<file path="config.mk">
export PLATFORM = asap7
export DESIGN_NAME = secure_xform_unit
export DESIGN_NICKNAME = d
export VERILOG_FILES = /design/src/rtl/secure_xform_unit.sv
export SDC_FILE = /design/constraint.sdc
export NUM_CORES = 1
export LEC_CHECK = 0
export ABC_AREA = 1
export BUFFER_PORTS_ARGS = -buffer_cell BUFx4_ASAP7_75t_R
export CORE_MARGIN = 1
export CORE_UTILIZATION = 40
export CORNER = TC
export DETAILED_ROUTE_END_ITERATION = 6
export SYNTH_ARGS = -nofsm -noshare
export SYNTH_HDL_FRONTEND = slang
export SYNTH_SLANG_ARGS = --single-unit
</file>
<file path="constraint.sdc">
# times in ps, capacitances in fF
create_clock -name clk -period 670 [get_ports clk]
set_input_delay 67 -clock clk [delete_from_list [all_inputs] [get_ports clk]]
set_output_delay 67 -clock clk [all_outputs]
set_load 1 [all_outputs]
</file>
<file path="src/rtl/secure_xform_unit.sv">
// -----------------------------------------------------------------------------
// secure_xform_unit
//
// Keyed scramble/descramble stage between the register file and data memory.
//   enc channel (store path): ((data + OFFSET) * MULT) mod 2^DATA_W for
//     addresses above SECURE_BASE, passthrough otherwise. Result 1 cycle
//     after acceptance.
//   dec channel (load path):  floor(data / MULT) - OFFSET for addresses above
//     SECURE_BASE using a one-bit-per-cycle restoring divider (IDLE/DIV/DONE),
//     passthrough otherwise.
//   A wrong key gives err=1, data=0. Repeated wrong keys saturate a failure
//     counter and lock the unit out for LOCK_CYCLES cycles. While locked,
//     every accepted request and any division in flight is answered with
//     err=1, data=0 after one cycle.
//
// Ports
//   clk, rst            clock, synchronous active-high reset
//   enc_valid/ready     store request handshake
//   enc_data/addr/key   store request payload
//   enc_out_valid/data/err  one-cycle store result
//   dec_valid/ready     load request handshake
//   dec_data/addr/key   load request payload
//   dec_out_valid/data/err  one-cycle load result
//   locked              lockout active
// -----------------------------------------------------------------------------
module secure_xform_unit #(
    parameter int               DATA_W      = 32,
    parameter int               ADDR_W      = 10,
    parameter int               KEY_W       = 16,
    parameter logic [KEY_W-1:0] ACCESS_KEY  = 16'h0032,
    parameter int               SECURE_BASE = 128,
    parameter int               OFFSET      = 142,
    parameter int               MULT        = 3,
    parameter int               MAX_FAIL    = 3,
    parameter int               LOCK_CYCLES = 64
) (
    input  logic              clk,
    input  logic              rst,
    input  logic              enc_valid,
    output logic              enc_ready,
    input  logic [DATA_W-1:0] enc_data,
    input  logic [ADDR_W-1:0] enc_addr,
    input  logic [KEY_W-1:0]  enc_key,
    output logic              enc_out_valid,
    output logic [DATA_W-1:0] enc_out_data,
    output logic              enc_out_err,
    input  logic              dec_valid,
    output logic              dec_ready,
    input  logic [DATA_W-1:0] dec_data,
    input  logic [ADDR_W-1:0] dec_addr,
    input  logic [KEY_W-1:0]  dec_key,
    output logic              dec_out_valid,
    output logic [DATA_W-1:0] dec_out_data,
    output logic              dec_out_err,
    output logic              locked
);

    localparam int EXT_W  = DATA_W + 2;
    localparam int SH_W   = EXT_W + 1;
    localparam int CNT_W  = $clog2(DATA_W + 1);
    // Wide enough to hold MAX_FAIL + 2 before saturation.
    localparam int FAIL_W = $clog2(MAX_FAIL + 3);
    localparam int TMR_W  = $clog2(LOCK_CYCLES + 1);

    localparam logic [DATA_W-1:0] OFFSET_D   = DATA_W'(OFFSET);
    localparam logic [EXT_W-1:0]  OFFSET_X   = EXT_W'(OFFSET);
    localparam logic [EXT_W-1:0]  MULT_X     = EXT_W'(MULT);
    localparam logic [SH_W-1:0]   MULT_S     = SH_W'(MULT);
    localparam logic [ADDR_W-1:0] BASE_A     = ADDR_W'(SECURE_BASE);
    localparam logic [FAIL_W-1:0] MAX_FAIL_C = FAIL_W'(MAX_FAIL);
    localparam logic [TMR_W-1:0]  LOCK_LOAD  = TMR_W'(LOCK_CYCLES);
    localparam logic [TMR_W-1:0]  TMR_ONE    = TMR_W'(1);
    localparam logic [CNT_W-1:0]  CNT_ONE    = CNT_W'(1);
    localparam logic [CNT_W-1:0]  CNT_LAST   = CNT_W'(DATA_W - 1);

    localparam logic [1:0] ST_IDLE = 2'd0;
    localparam logic [1:0] ST_DIV  = 2'd1;
    localparam logic [1:0] ST_DONE = 2'd2;

    // Store-path scramble; the sum and product are formed at DATA_W+2 bits.
    function automatic logic [DATA_W-1:0] enc_xform(input logic [DATA_W-1:0] d);
        return DATA_W'(({2'b00, d} + OFFSET_X) * MULT_X);
    endfunction

    logic              enc_acc_s;
    logic              enc_key_ok_s;
    logic              enc_secure_s;
    logic              enc_bad_s;
    logic              enc_good_s;
    logic              dec_acc_s;
    logic              dec_key_ok_s;
    logic              dec_secure_s;
    logic              dec_bad_s;
    logic              dec_good_s;
    logic [FAIL_W-1:0] fail_sum_s;
    logic [FAIL_W-1:0] fail_next_s;
    logic [FAIL_W-1:0] fail_cnt_r;
    logic [TMR_W-1:0]  lock_timer_r;
    logic [1:0]        dec_state_r;
    logic [EXT_W-1:0]  div_rem_r;
    logic [DATA_W-1:0] div_dvd_r;
    logic [CNT_W-1:0]  div_cnt_r;
    logic [SH_W-1:0]   div_shift_s;
    logic [EXT_W-1:0]  div_rem_next_s;
    logic              div_bit_s;
    logic [DATA_W-1:0] div_dvd_next_s;

    // Request qualification for both channels.
    always_comb begin
        enc_acc_s    = enc_valid & enc_ready;
        enc_key_ok_s = (enc_key == ACCESS_KEY);
        enc_secure_s = (enc_addr > BASE_A);
        enc_bad_s    = enc_acc_s & ~enc_key_ok_s;
        enc_good_s   = enc_acc_s & enc_key_ok_s;
        dec_acc_s    = dec_valid & dec_ready;
        dec_key_ok_s = (dec_key == ACCESS_KEY);
        dec_secure_s = (dec_addr > BASE_A);
        dec_bad_s    = dec_acc_s & ~dec_key_ok_s;
        dec_good_s   = dec_acc_s & dec_key_ok_s;
    end

    // Next failure count: any bad key this cycle beats a good key on the other channel.
    always_comb begin
        fail_sum_s  = fail_cnt_r + FAIL_W'(enc_bad_s) + FAIL_W'(dec_bad_s);
        fail_next_s = fail_cnt_r;
        if (enc_bad_s || dec_bad_s) begin
            if (fail_sum_s >= MAX_FAIL_C) begin
                fail_next_s = MAX_FAIL_C;
            end else begin
                fail_next_s = fail_sum_s;
            end
        end else if (enc_good_s || dec_good_s) begin
            fail_next_s = {FAIL_W{1'b0}};
        end else begin
            fail_next_s = fail_cnt_r;
        end
    end

    // One restoring-division step; quotient bits shift into the dividend register.
    always_comb begin
        div_shift_s = {div_rem_r, div_dvd_r[DATA_W-1]};
        if (div_shift_s >= MULT_S) begin
            div_rem_next_s = EXT_W'(div_shift_s - MULT_S);
            div_bit_s      = 1'b1;
        end else begin
            div_rem_next_s = div_shift_s[EXT_W-1:0];
            div_bit_s      = 1'b0;
        end
        div_dvd_next_s = {div_dvd_r[DATA_W-2:0], div_bit_s};
    end

    // Failure counter, lockout flag and lockout timer.
    always_ff @(posedge clk) begin
        if (rst) begin
            fail_cnt_r   <= {FAIL_W{1'b0}};
            lock_timer_r <= {TMR_W{1'b0}};
            locked       <= 1'b0;
        end else if (locked) begin
            // Counter is frozen while locked; expiry clears it.
            if (lock_timer_r <= TMR_ONE) begin
                lock_timer_r <= {TMR_W{1'b0}};
                locked       <= 1'b0;
                fail_cnt_r   <= {FAIL_W{1'b0}};
            end else begin
                lock_timer_r <= lock_timer_r - TMR_ONE;
            end
        end else begin
            fail_cnt_r <= fail_next_s;
            if (fail_next_s >= MAX_FAIL_C) begin
                locked       <= 1'b1;
                lock_timer_r <= LOCK_LOAD;
            end else begin
                lock_timer_r <= lock_timer_r;
            end
        end
    end

    // Store channel: always ready, registered result one cycle after acceptance.
    always_ff @(posedge clk) begin
        if (rst) begin
            enc_ready     <= 1'b0;
            enc_out_valid <= 1'b0;
            enc_out_data  <= {DATA_W{1'b0}};
            enc_out_err   <= 1'b0;
        end else begin
            enc_ready     <= 1'b1;
            enc_out_valid <= enc_acc_s;
            if (!enc_acc_s) begin
                enc_out_data <= {DATA_W{1'b0}};
                enc_out_err  <= 1'b0;
            end else if (locked || !enc_key_ok_s) begin
                enc_out_data <= {DATA_W{1'b0}};
                enc_out_err  <= 1'b1;
            end else if (enc_secure_s) begin
                enc_out_data <= enc_xform(enc_data);
                enc_out_err  <= 1'b0;
            end else begin
                enc_out_data <= enc_data;
                enc_out_err  <= 1'b0;
            end
        end
    end

    // Load channel FSM; dec_ready is registered as "next state is IDLE".
    always_ff @(posedge clk) begin
        if (rst) begin
            dec_state_r   <= ST_IDLE;
            dec_ready     <= 1'b0;
            dec_out_valid <= 1'b0;
            dec_out_data  <= {DATA_W{1'b0}};
            dec_out_err   <= 1'b0;
            div_rem_r     <= {EXT_W{1'b0}};
            div_dvd_r     <= {DATA_W{1'b0}};
            div_cnt_r     <= {CNT_W{1'b0}};
        end else begin
            dec_out_valid <= 1'b0;
            dec_out_data  <= {DATA_W{1'b0}};
            dec_out_err   <= 1'b0;
            case (dec_state_r)
                ST_IDLE: begin
                    if (!dec_acc_s) begin
                        dec_state_r <= ST_IDLE;
                        dec_ready   <= 1'b1;
                    end else if (locked || !dec_key_ok_s) begin
                        dec_state_r   <= ST_DONE;
                        dec_ready     <= 1'b0;
                        dec_out_valid <= 1'b1;
                        dec_out_err   <= 1'b1;
                    end else if (dec_secure_s) begin
                        dec_state_r <= ST_DIV;
                        dec_ready   <= 1'b0;
                        div_rem_r   <= {EXT_W{1'b0}};
                        div_dvd_r   <= dec_data;
                        div_cnt_r   <= {CNT_W{1'b0}};
                    end else begin
                        dec_state_r   <= ST_DONE;
                        dec_ready     <= 1'b0;
                        dec_out_valid <= 1'b1;
                        dec_out_data  <= dec_data;
                    end
                end
                ST_DIV: begin
                    dec_ready <= 1'b0;
                    if (locked) begin
                        // Lockout aborts an in-flight division with an error.
                        dec_state_r   <= ST_DONE;
                        dec_out_valid <= 1'b1;
                        dec_out_err   <= 1'b1;
                    end else begin
                        div_rem_r <= div_rem_next_s;
                        div_dvd_r <= div_dvd_next_s;
                        div_cnt_r <= div_cnt_r + CNT_ONE;
                        if (div_cnt_r == CNT_LAST) begin
                            dec_state_r   <= ST_DONE;
                            dec_out_valid <= 1'b1;
                            dec_out_data  <= div_dvd_next_s - OFFSET_D;
                        end else begin
                            dec_state_r <= ST_DIV;
                        end
                    end
                end
                ST_DONE: begin
                    dec_state_r <= ST_IDLE;
                    dec_ready   <= 1'b1;
                end
                default: begin
                    dec_state_r <= ST_IDLE;
                    dec_ready   <= 1'b1;
                end
            endcase
        end
    end

endmodule

</file>
== Word level (Yosys, flattened, before mapping) ==
Index checks and enable logic that the tools add are counted.

* Bits in registers: 155
* Bits in latches: 0
* RAM bits: 0
* Memory bits (read-only): 0
* Output and inout port bits: 71
* Memories kept: 0

* $add $sub $neg: 7
* Multiply operators: 1
* Div/mod/pow operators: 0
* Magnitude comparators: 6
* Eq/ne operators: 9
* Shift-type cells: 0
* Multiplexer cells: 55
* Bitwise logic cells: 9
* Reductions and logical operators: 12

{| class="wikitable"
|+ Operators by type and width
! kind !! count
|-
| 2-to-1 mux 32 bit || 10
|-
| 2-to-1 mux 34 bit || 5
|-
| case mux 32 bit (2 select lines) || 2
|-
| case mux 34 bit (2 select lines) || 1
|-
| greater-or-equal comparator 35 x 2 -> 1 bit, second input constant || 1
|-
| subtractor 34 x 2 -> 34 bit, second input constant || 1
|-
| adder 32 x 8 -> 33 bit, second input constant || 1
|-
| multiplier 33 x 2 -> 32 bit, second input constant || 1
|-
| equality test 16 x 6 -> 1 bit, second input constant || 2
|-
| subtractor 32 x 8 -> 32 bit, second input constant || 1
|-
| 2-to-1 mux 6 bit || 4
|-
| 2-to-1 mux 7 bit || 3
|-
| greater-than comparator 10 x 8 -> 1 bit, second input constant || 2
|-
| 2-to-1 mux 1 bit || 15
|-
| 2-to-1 mux 3 bit || 5
|-
| case mux 6 bit (2 select lines) || 1
|-
| 2-to-1 mux 2 bit || 5
|-
| inequality test 2 bit, second input constant || 4
|-
| <= comparator 7 x 1 -> 1 bit, second input constant || 1
|-
| subtractor 7 x 1 -> 7 bit, second input constant || 1
|-
| adder 3 x 1 -> 3 bit || 2
|-
| adder 6 x 1 -> 6 bit, second input constant || 1
|-
| AND 1 bit || 6
|-
| equality test 6 x 5 -> 1 bit, second input constant || 1
|-
| other kinds (13) || 23
|}

== Depth between registers and ports, before layout ==
Gate-level depths: netlist of run 1.

* Depth in word-level cells: 11
* Mapped depth: 19
* Mapped depth without buffers: 18

== Worst setup path before layout of run 1 ==
No wires, ideal clock.

* Path type: input -> register
* Start point: in enc_data[3]
* End point: reg enc_out_data[30]
* Library setup time: 20.9 ps
* Arrival time: 430.8 ps
* Setup slack: 218.3 ps
* Stages on the path: 16
* Path buffers: 2
* Cell sequence: BUFx6f -> NOR3x2 -> OAI21x1 -> BUFx12f -> NAND3x1 -> XOR2x2 -> XOR2x2 -> OAI21x1 -> NOR2x2 -> NAND2x1 -> NOR2x2 -> NAND2x2 -> INVx1 -> OAI21x1 -> NAND2x1 -> AOI21x1

* Cells in the longest elaborated chain, start to end: 3

{| class="wikitable"
|+ Ends and longest elaborated chain
! item !! line !! text
|-
| start, declared || 41 || <nowiki>input logic [DATA_W-1:0] enc_data,</nowiki>
|-
| adder 32 x 8 -> 33 bit || 82 || <nowiki>return DATA_W'(({2'b00, d} + OFFSET_X) * MULT_X);</nowiki>
|-
| multiplier 33 x 2 -> 32 bit || 82 ||
|-
| 2-to-1 mux 32 bit || 194 || <nowiki>end else if (enc_secure_s) begin</nowiki>
|-
| end signal, assigned || 192 || <nowiki>enc_out_data <= {DATA_W{1'b0}};</nowiki>
|-
| end signal, assigned || 195 || <nowiki>enc_out_data <= enc_xform(enc_data);</nowiki>
|-
| end signal, assigned || 198 || <nowiki>enc_out_data <= enc_data;</nowiki>
|-
| end, declared || 45 || <nowiki>output logic [DATA_W-1:0] enc_out_data,</nowiki>
|}

No other way between the ends.
A chain may end at the register's enable or synchronous reset.

== Worst setup path after layout of run 1 ==
* Start point: reg div_dvd_r[0]
* End point: reg dec_out_data[31]

* Cells in the longest elaborated chain, start to end: 4

{| class="wikitable"
|+ Ends and longest elaborated chain
! item !! line !! text
|-
| start, declared || 101 || <nowiki>logic [DATA_W-1:0] div_dvd_r;</nowiki>
|-
| start signal, assigned || 213 || <nowiki>div_dvd_r <= {DATA_W{1'b0}};</nowiki>
|-
| start signal, assigned || 233 || <nowiki>div_dvd_r <= dec_data;</nowiki>
|-
| start signal, assigned || 251 || <nowiki>div_dvd_r <= div_dvd_next_s;</nowiki>
|-
| subtractor 32 x 8 -> 32 bit || 256 || <nowiki>dec_out_data <= div_dvd_next_s - OFFSET_D;</nowiki>
|-
| 2-to-1 mux 32 bit || 253 || <nowiki>if (div_cnt_r == CNT_LAST) begin</nowiki>
|-
| 2-to-1 mux 32 bit || 244 || <nowiki>if (locked) begin</nowiki>
|-
| case mux 32 bit (2 select lines) || 219 || <nowiki>case (dec_state_r)</nowiki>
|-
| end signal, assigned || 217 || <nowiki>dec_out_data <= {DATA_W{1'b0}};</nowiki>
|-
| end signal, assigned || 239 || <nowiki>dec_out_data <= dec_data;</nowiki>
|-
| end signal, assigned || 256 ||
|-
| end, declared || 53 || <nowiki>output logic [DATA_W-1:0] dec_out_data,</nowiki>
|}

No other way between the ends.

==> run metrics, run 1 <==
status=completed; worst path arrival time=544 ps; Synth Net Count=roughly 1700; Hold Vio Cnt, Final=0; CTS clk-pin slew, worst paths=18 ps; # clock sinks=154; CTS tree=built; syn avg cell area=0.113 sq um; GP Congestion=0.563; DRT M2 WL=1550 um; HP Class=in2reg; Power, Total=0.000724 W; largest net degree at the start of global routing=62; Cell Area, Synth=roughly 180 sq um; Max Slew Vio Count=0; First-pass DRT Iterations=3; count leader, synth=INVx1; first-pass GRT wire length=6160 um; CTS Buf Count=17; # setup viols final=0; Layout Skew=8.89 ps; FILL cells=2334; Die ar.=533 sq um; Async SR Flop Fraction=0%; Unique masters post-synth=37; CTS root buf=BUFx4; cts-stage hold buffer count=0; unrepaired setup endpoints after global routing=no; nets@finish=1858; Initial Util=40.7%; Antenna diodes=0; worst-path maximum fanout=8; setup bufs post-CTS=0; share of layout cells above drive strength 1=32.1%; design area=204 sq um; Top FF cell, synth=DFFHQNx1; Vias/cell=6.78; DR WL/cell=slightly above 2 um; Clock Latency Late Sink=88 ps; GRT Overall Usage=under 10%; normalized max-slew margin=27.9%; crit path capture type=flip-flop; Setup Total Neg Slack=0 ps; flops & latches, synth=154; CP startpoint kind=flip-flop; Pwr Density=around 3600 nW/um^2; CTS H-tree depth=4; drt first-iter violations=between 100 and 150; Post-synth top cells=INVx1, NAND2x1, NOR2x1, DFFHQNx1, AOI21x1; residual DRC count=0; Final Hold Slack=11.2 ps; Setup CP Type=reg2reg; total global routing overflow=0; share of the synthesized area in the top cell type=25.2%; Area contributors post-synth=DFFHQNx1, AOI21x1, NAND2x1; Max clock buf depth=2; Slew @ Worst Pin=between 200 and 250 ps; cell taking the most area after synthesis=DFFHQNx1; Die X=23.1 um; total I/O pin count=approximately 190; row count=77; post-layout min period=~480 ps; Peak supply drop=0.00204 V; IO buf count=190; vias in the first global route=12500; Worst Path Required=roughly 740 ps; Resized Gates After CTS=0; MaxCap Viol Count=0; period utilisation layout=around 70%; final WL=3840 um; Static Leak=between 150 and 200 nW; DR vias=12900; Yosys warnings=1; height of the die=23.1 um; hpwl dp=3020 um; DRT antenna net count=0; area delta synth->final=14.4%; fmax=2090 MHz; sequential fraction of the synthesis area=25.2%; M3 WL=1960 um; Synth Instances=1580; DP Area=198 sq um; M4 wire length=195 um; core area=438 sq um
[stage by stage]
step	util [%]	setup slack, ps	cells
floorplan	-	218	1580
global placement	45.2	147	1872
detailed placement	45.2	146	1872
CTS	46.5	193	1904
global route	46.5	169	1904
finish	46.5	192	1904
[worst max-delay path, cell delays in order (launching register included)]
cell	delay (ps)
DFFHQNx1	73
NOR2x1	26
NAND2x1	33
NAND2x1	23
NAND2x1	40
NAND2x1	29
NOR2x1	34
AND3x1	43
AND4x1	49
NAND3x1	27
INVx1	17
NAND2x1	16
OAI21x1	16
NAND2x1	12
AOI21x1	13
[metal layers]
metal  share of wire [%]  track usage, %  up-vias
M7                     0               0        -
M6                     0               0        0
M5                   3.4            2.47        0
M4                   5.1            1.67      133
M3                    51            18.8      479
M2                    40            19.8     6930
M1                     -               -     5374
[cell usage in the layout, fill, tap and decap left out, types with 21 or more instances in the layout]
master	n
OA21x2	123
AO21x1	111
AND2x2	80
INVx1	243
XOR2x2	62
OR3x1	21
NAND2x1	175
DFFHQNx1	154
AND3x1	46
NOR2x1	155
AOI21x1	138
BUFx4	191
OAI21x1	69
[cells by family (layout without fill, tap and decap cells)]
family,Yosys count,after routing,share of synthesized area (%)
buffers and inverters,315,485,9.19
adders and majority gates,1,1,0.115
DFF,154,154,25.2
AOI/OAI and AO/OA,453,453,27.1
and+or+nand+nor,584,584,31.8
xor gates and xnor gates,73,73,6.60
[power by group]
part           internal (W)  leakage, nW  switching, W
Clock              0.000165         8.67      0.000118
Combinational     0.0000729          152     0.0000907
Sequential         0.000275         33.7    0.00000187
Total              0.000513          195      0.000210
[state kept, by name, summed over array words and instances, names as in the netlist, 3 cells and up]
register	count
div_cnt_r	6
fail_cnt_r	3
div_dvd_r	32
lock_timer_r	7
enc_out_data	32
div_rem_r	34
dec_out_data	32
[area by class of cell]
| type | count | area (sq um) | share of cell area (%) |
|---|---|---|---|
| Multi-Input combinational cell | 1111 | 117 | 57.3 |
| Clock inverter | 9 | 0.860 | 0.422 |
| Tap cell | 154 | 4.49 | 2.21 |
| Timing Repair Buffer | 201 | 20.4 | 10.0 |
| Inverter | 252 | 11.2 | 5.48 |
| Sequential cell | 154 | 44.9 | 22.1 |
| Clock buffer | 23 | 5.03 | 2.47 |
[worst paths after layout]
check,from,endpoint,slack [ps],depth (start not counted)
setup / recovery,div_dvd_r[0],dec_out_data[31],192,14
hold / removal,dec_data[24],dec_out_data[24],11,3
setup reg to reg,div_dvd_r[0],dec_out_data[31],192,14
hold reg to reg,div_cnt_r[1],div_cnt_r[1],60,1
(Power assumes the default switching activity.)
==> run 2: changes to the inputs <==
==> constraint.sdc (replaced) <==
# times in ps, capacitances in fF
create_clock -name clk -period 415 [get_ports clk]
set_input_delay 41.5 -clock clk [delete_from_list [all_inputs] [get_ports clk]]
set_output_delay 41.5 -clock clk [all_outputs]
set_load 1 [all_outputs]
==> run 2 against run 1 <==
  * Critical path depth fell by 2
  * First-iteration DRC count rose by 14%
  * Sequential share of layout area fell by 2.0 points
  * Register-to-register slack got worse by 170 ps
  * Critical endpoint is now div_rem_r[22]
  * Largest power group unchanged
==> run metrics, run 2 (synthesis gave the netlist of run 1 again) <==
status=completed; Vias/cell=6.45 (-5.0%); final WL=3970 um (+3.5%); Max clock buf depth=2 (unchanged); largest register by flop count=div_rem_r; most common library cell in the layout ignoring fill and taps=INVx1; GR Util M4=2.39% (+0.73 points); cts-stage hold buffer count=59 (+59); vias in the first global route=13400 (+7.1%); Die X=23.1 um (unchanged); Die ar.=533 sq um (unchanged); largest net degree at the start of global routing=44 (-29%); fmax=2540 MHz (+21%); Hold Vio Cnt, Final=0 (unchanged); height of the die=23.1 um (unchanged); final core occ=51.0% (+4.5 points); share of layout cells above drive strength 1=39.9% (+7.8 points); # setup viols final=0 (unchanged); hpwl dp=3170 um (+4.8%); Top Family by Delay on Critical Path=simple AND/OR/NAND/NOR gates; First-pass DRT Iterations=4 (+1); Static Leak=223 nW (+14%); post-layout min period=394 ps (-84.2 ps); residual DRC count=0 (unchanged); nets@finish=2081 (+12%); DR WL/cell=1.87 um (-7.4%); MaxCap Viol Count=0 (unchanged); setup bufs post-CTS=0 (unchanged); core area=438 sq um (unchanged); area delta synth->final=25.5%; Slew @ Worst Pin=173 ps (-57.9 ps); row count=77 (unchanged); Worst Path Required=490 ps (-246 ps); Pwr Density=5550 nW/um^2 (+56%); Resized Gates After CTS=0 (unchanged); Max Slew Vio Count=0 (unchanged); Final Hold Slack=7.11 ps (-4.07 ps); Setup CP Type=reg2reg; unrepaired setup endpoints after global routing=no; GP Congestion=0.581 (+3.2%); CTS H-tree depth=4 (unchanged); drt first-iter violations=145 (+14%); M3 Use GR=20.1% (+1.3 points); CTS Buf Count=17 (unchanged); leading cell types in the layout, fill and taps excluded=INVx1, BUFx4, NAND2x1; DP Area=213 sq um (+7.5%); Crit path top cell by count=NOR2x1; GR Util M2=19.8% (+0.036 points); CTS clk-pin slew, worst paths=17 ps (about the same); Setup Total Neg Slack=0 ps (unchanged); cells along the critical path=NOR2x1, NOR2x1, AND4x1, NAND2x1, AO31x2, NOR2x1, AND3x1, NAND2x1, NOR2x1, AND2x2, OA21x2, OA21x2; first-pass GRT wire length=6410 um (+4.0%); Worst path slowest cell=DFFHQNx1; CTS tree=built; # clock sinks=154 (unchanged); HP Class=in2reg; placed insts=2033 (+8.6%); worst path arrival time=469 ps (-75 ps); normalized max-slew margin=46.0% (+18 points); DR vias=13700 (+6.2%); Peak supply drop=0.00385 V (+89%); WP buf/inv=0 (-1); crit path capture type=flip-flop; total global routing overflow=0 (unchanged); IO buf count=190 (unchanged); design area=223 sq um (+9.7%); CP startpoint kind=flip-flop; FILL cells=2399 (+2.8%); GRT busiest layer=M3; Layout Cells excl Fill=2127 (+12%); CP peak stage delay=63 ps (-10 ps); DRT antenna net count=0 (unchanged); Antenna diodes=0 (unchanged); Clock Latency Late Sink=90 ps (+2 ps); GRT Overall Usage=9.30% (+0.45 points); Initial Util=40.7% (unchanged); worst-path maximum fanout=6 (-2); CTS root buf=BUFx4; period utilisation layout=95.0% (+24 points); Layout Skew=6.99 ps (-1.90 ps); total I/O pin count=191 (unchanged); max reg flops=34 (unchanged)
## run 2: layer usage
metal,up-vias,wire [um]
M1,5824,-
M2,7251,1530
M3,511,2060
M4,126,250
M5,0,127
M6,0,0
M7,-,0
## run 2: final cells by class
cell class / count / area [sq um] / area share (%)
multi-input cells: 1111 / 117 / 52.3
clock buffers: 24 / 5.38 / 2.41
flip-flops and latches: 154 / 44.9 / 20.1
inverters: 252 / 11.2 / 4.99
repair buffers: 424 / 39.7 / 17.7
clock inverters: 8 / 0.977 / 0.437
well taps: 154 / 4.49 / 2.01
## run 2: worst register-to-register path, stage delays in order (launching register included)
cell and delay [ps]:
DFFHQNx1 63, NOR2x1 26, NOR2x1 25, AND4x1 40, NAND2x1 17, AO31x2 28
NOR2x1 15, AND3x1 39, NAND2x1 21, NOR2x1 31, AND2x2 32, OA21x2 21
OA21x2 21
## run 2: final timing paths
path | to | depth (start not counted) | from | slack, ps
setup / recovery | div_rem_r[22] | 12 | div_rem_r[0] | 21
setup reg to reg | div_rem_r[22] | 12 | div_rem_r[0] | 21
hold reg to reg | div_cnt_r[1] | 1 | div_cnt_r[1] | 60
hold / removal | enc_out_data[30] | 4 | enc_data[30] | 7
## run 2: per-stage QoR
stage	setup slack (ps)	total power (W)
global route	2.71	0.00128
global placement	-12.6	0.000768
floorplan	-11.2	0.000675
detailed placement	-20.6	0.000769
CTS	21.0	0.00125
finish	20.8	0.00124
## run 2: where the power goes
part	internal, W	leakage (nW)	total [W]	switching [W]
clock network	0.000284	9.10	0.000478	0.000194
logic	0.000159	180	0.000316	0.000157
registers	0.000444	33.7	0.000447	0.00000284
total	0.000887	223	0.00124	0.000354
==> run 3: changes to the inputs <==
--- a/config.mk
+++ b/config.mk
@@ -10,6 +10,7 @@
 export CORE_MARGIN = 1
 export CORE_UTILIZATION = 40
 export CORNER = TC
+export CTS_BUF_LIST = BUFx8_ASAP7_75t_R
 export DETAILED_ROUTE_END_ITERATION = 6
 export SYNTH_ARGS = -nofsm -noshare
 export SYNTH_HDL_FRONTEND = slang
==> run 3 against run 2 <==
  * Worst setup slack worse by 0.068 ps
  * Final cell count down 2.6%
  * Power fell by 11%
  * Sequential power about the same
  * Clock skew shrank 0.83 ps
  * Final area down 2.6%
  * Maximum frequency is essentially flat
  * Critical path depth is the same
  * Register-to-register slack is essentially flat
  * Sequential cell count stayed put
  * Combinational power fell by 3%
  * Die area unchanged
==> run metrics, run 3 (synthesis gave the netlist of run 1 again) <==
status=completed; setup bufs post-CTS=0 (unchanged); largest net degree at the start of global routing=44 (unchanged); Setup Total Neg Slack=0 ps (unchanged); vias in the first global route=13100 (-2.6%); reg-to-reg setup timing slack=21 ps (about the same); total I/O pin count=191 (unchanged); MaxCap Viol Count=0 (unchanged); share of layout cells above drive strength 1=38.0% (-1.9 points); Peak supply drop=0.00330 V (-14%); hold worst-path end=dec_out_data[21]; Place WS=-20.6 ps (unchanged); hold path startpoint=dec_data[21]; R2R Path End=div_rem_r[22]; FF-to-FF path depth=12 (unchanged); DRT antenna net count=0 (unchanged); DR vias=13400 (-2.6%); normalized max-slew margin=46.0% (about the same); worst-path maximum fanout=6 (unchanged); GRT Overall Usage=9.18% (-0.11 points); IO buf count=190 (unchanged); worst path arrival time=448 ps (-21 ps); CTS tree=built; FILL cells=2428 (+1.2%); Resized Gates After CTS=0 (unchanged); DR WL/cell=1.89 um (+1.3%); reg-to-reg startpoint=div_rem_r[0]; Pwr Density=5060 nW/um^2 (-8.8%); Antenna diodes=0 (unchanged); Setup CP Type=reg2reg; Die X=23.1 um (unchanged); CTS root buf=BUFx8; nets@finish=2025 (-2.7%); # clock sinks=154 (unchanged); Max Slew Vio Count=0 (unchanged); unrepaired setup endpoints after global routing=no; Vias/cell=6.45 (about the same); Die ar.=533 sq um (unchanged); Layout Cells excl Fill=2071 (-2.6%); cts-stage hold buffer count=0 (-100%); CTS H-tree depth=4 (unchanged); height of the die=23.1 um (unchanged); post-layout min period=394 ps (+0.0683 ps); Hold Path Cell Cnt=3 (-1); # setup viols final=0 (unchanged); placed insts=2033 (unchanged); row count=77 (unchanged); area delta synth->final=22.2%; leading cell types in the layout, fill and taps excluded=INVx1, BUFx4, NAND2x1; CTS Buf Count=17 (unchanged); final WL=3920 um (-1.4%); first-pass GRT wire length=6300 um (-1.7%); largest register by flop count=div_rem_r; Max clock buf depth=2 (unchanged); First-pass DRT Iterations=3 (-1); Clock Latency Late Sink=68 ps (-22 ps); fmax=2540 MHz (about the same); Slew @ Worst Pin=173 ps (-0.108 ps); residual DRC count=0 (unchanged); GP Congestion=0.581 (unchanged); core area=438 sq um (unchanged); CP startpoint kind=flip-flop; Worst Path Required=468 ps (-21 ps); drt first-iter violations=149 (+2.8%); setup slack after layout=20.7 ps (-0.0683 ps); max reg flops=34 (unchanged); crit path capture type=flip-flop; CTS clk-pin slew, worst paths=18 ps (about the same); hpwl dp=3170 um (unchanged); Layout Skew=6.16 ps (-0.831 ps); total global routing overflow=0 (unchanged); HP Class=in2reg; most common library cell in the layout ignoring fill and taps=INVx1; period utilisation layout=95.0% (about the same); Static Leak=215 nW (-3.3%); Final Hold Slack=5.30 ps (-1.81 ps); Hold Vio Cnt, Final=0 (unchanged); Initial Util=40.7% (unchanged)
[run 3: changes by cell type in the layout (fill, tap and decap cells not counted)]
cell / change
BUFx4f: -1
BUFx2: -58
BUFx4: -1
BUFx10: -16
INVx1: +2
BUFx24: -4
INVx4: +4
BUFx8: +18
[run 3: power by group]
part	switching [W]	internal (W)
clock	0.000187	0.000163
sequential	0.00000284	0.000443
combinational	0.000154	0.000152
[run 3: per-layer routing]
metal | up-vias | wire length [um] | track usage (%)
M1 | 5712 | - | -
M2 | 7015 | 1510 | 19.7
M3 | 502 | 2020 | 19.7
M4 | 131 | 249 | 2.42
M5 | 0 | 131 | 2.62
M6 | 0 | 0 | 0
M7 | - | 0 | 0
[run 3: final cells by class]
| type | count | area (sq um) | share of cell area (%) |
|---|---|---|---|
| Tap cell | 154 | 4.49 | 2.06 |
| Timing Repair Buffer | 368 | 35.6 | 16.4 |
| Inverter | 252 | 11.2 | 5.13 |
| Clock buffer | 18 | 3.15 | 1.45 |
| Multi-Input combinational cell | 1111 | 117 | 53.7 |
| Sequential cell | 154 | 44.9 | 20.6 |
| Clock inverter | 14 | 1.41 | 0.650 |
[run 3: worst max-delay path by stage]
stage	cells after the start	end	start	slack, ps
detailed placement	17	enc_out_data[30]	enc_data[12]	-21
global placement	18	enc_out_data[30]	enc_data[5]	-13
CTS	12	div_rem_r[22]	div_rem_r[0]	22
floorplan	16	enc_out_data[30]	enc_data[3]	-11
finish	12	div_rem_r[22]	div_rem_r[0]	21
global route	12	div_rem_r[22]	div_rem_r[0]	4
[run 3: metrics by stage]
| stage | util (%) | instance area, sq um | power [W] |
|---|---|---|---|
| 2_1_floorplan | - | 178 | 0.000675 |
| 3_5_place_dp | 48.5 | 213 | 0.000769 |
| 5_1_grt | 49.7 | 218 | 0.00114 |
| 3_3_place_gp | 48.5 | 213 | 0.000768 |
| 4_1_cts | 49.6 | 217 | 0.00111 |
| 6_report | 49.7 | 218 | 0.00110 |
[run 3: worst max-delay path, cell delays in order, from the launching register on]
cell and delay, ps:
DFFHQNx1 64, NOR2x1 26, NOR2x1 25, AND4x1 39, NAND2x1 17, AO31x2 28
NOR2x1 15, AND3x1 40, NAND2x1 21, NOR2x1 31, AND2x2 31, OA21x2 21
OA21x2 20
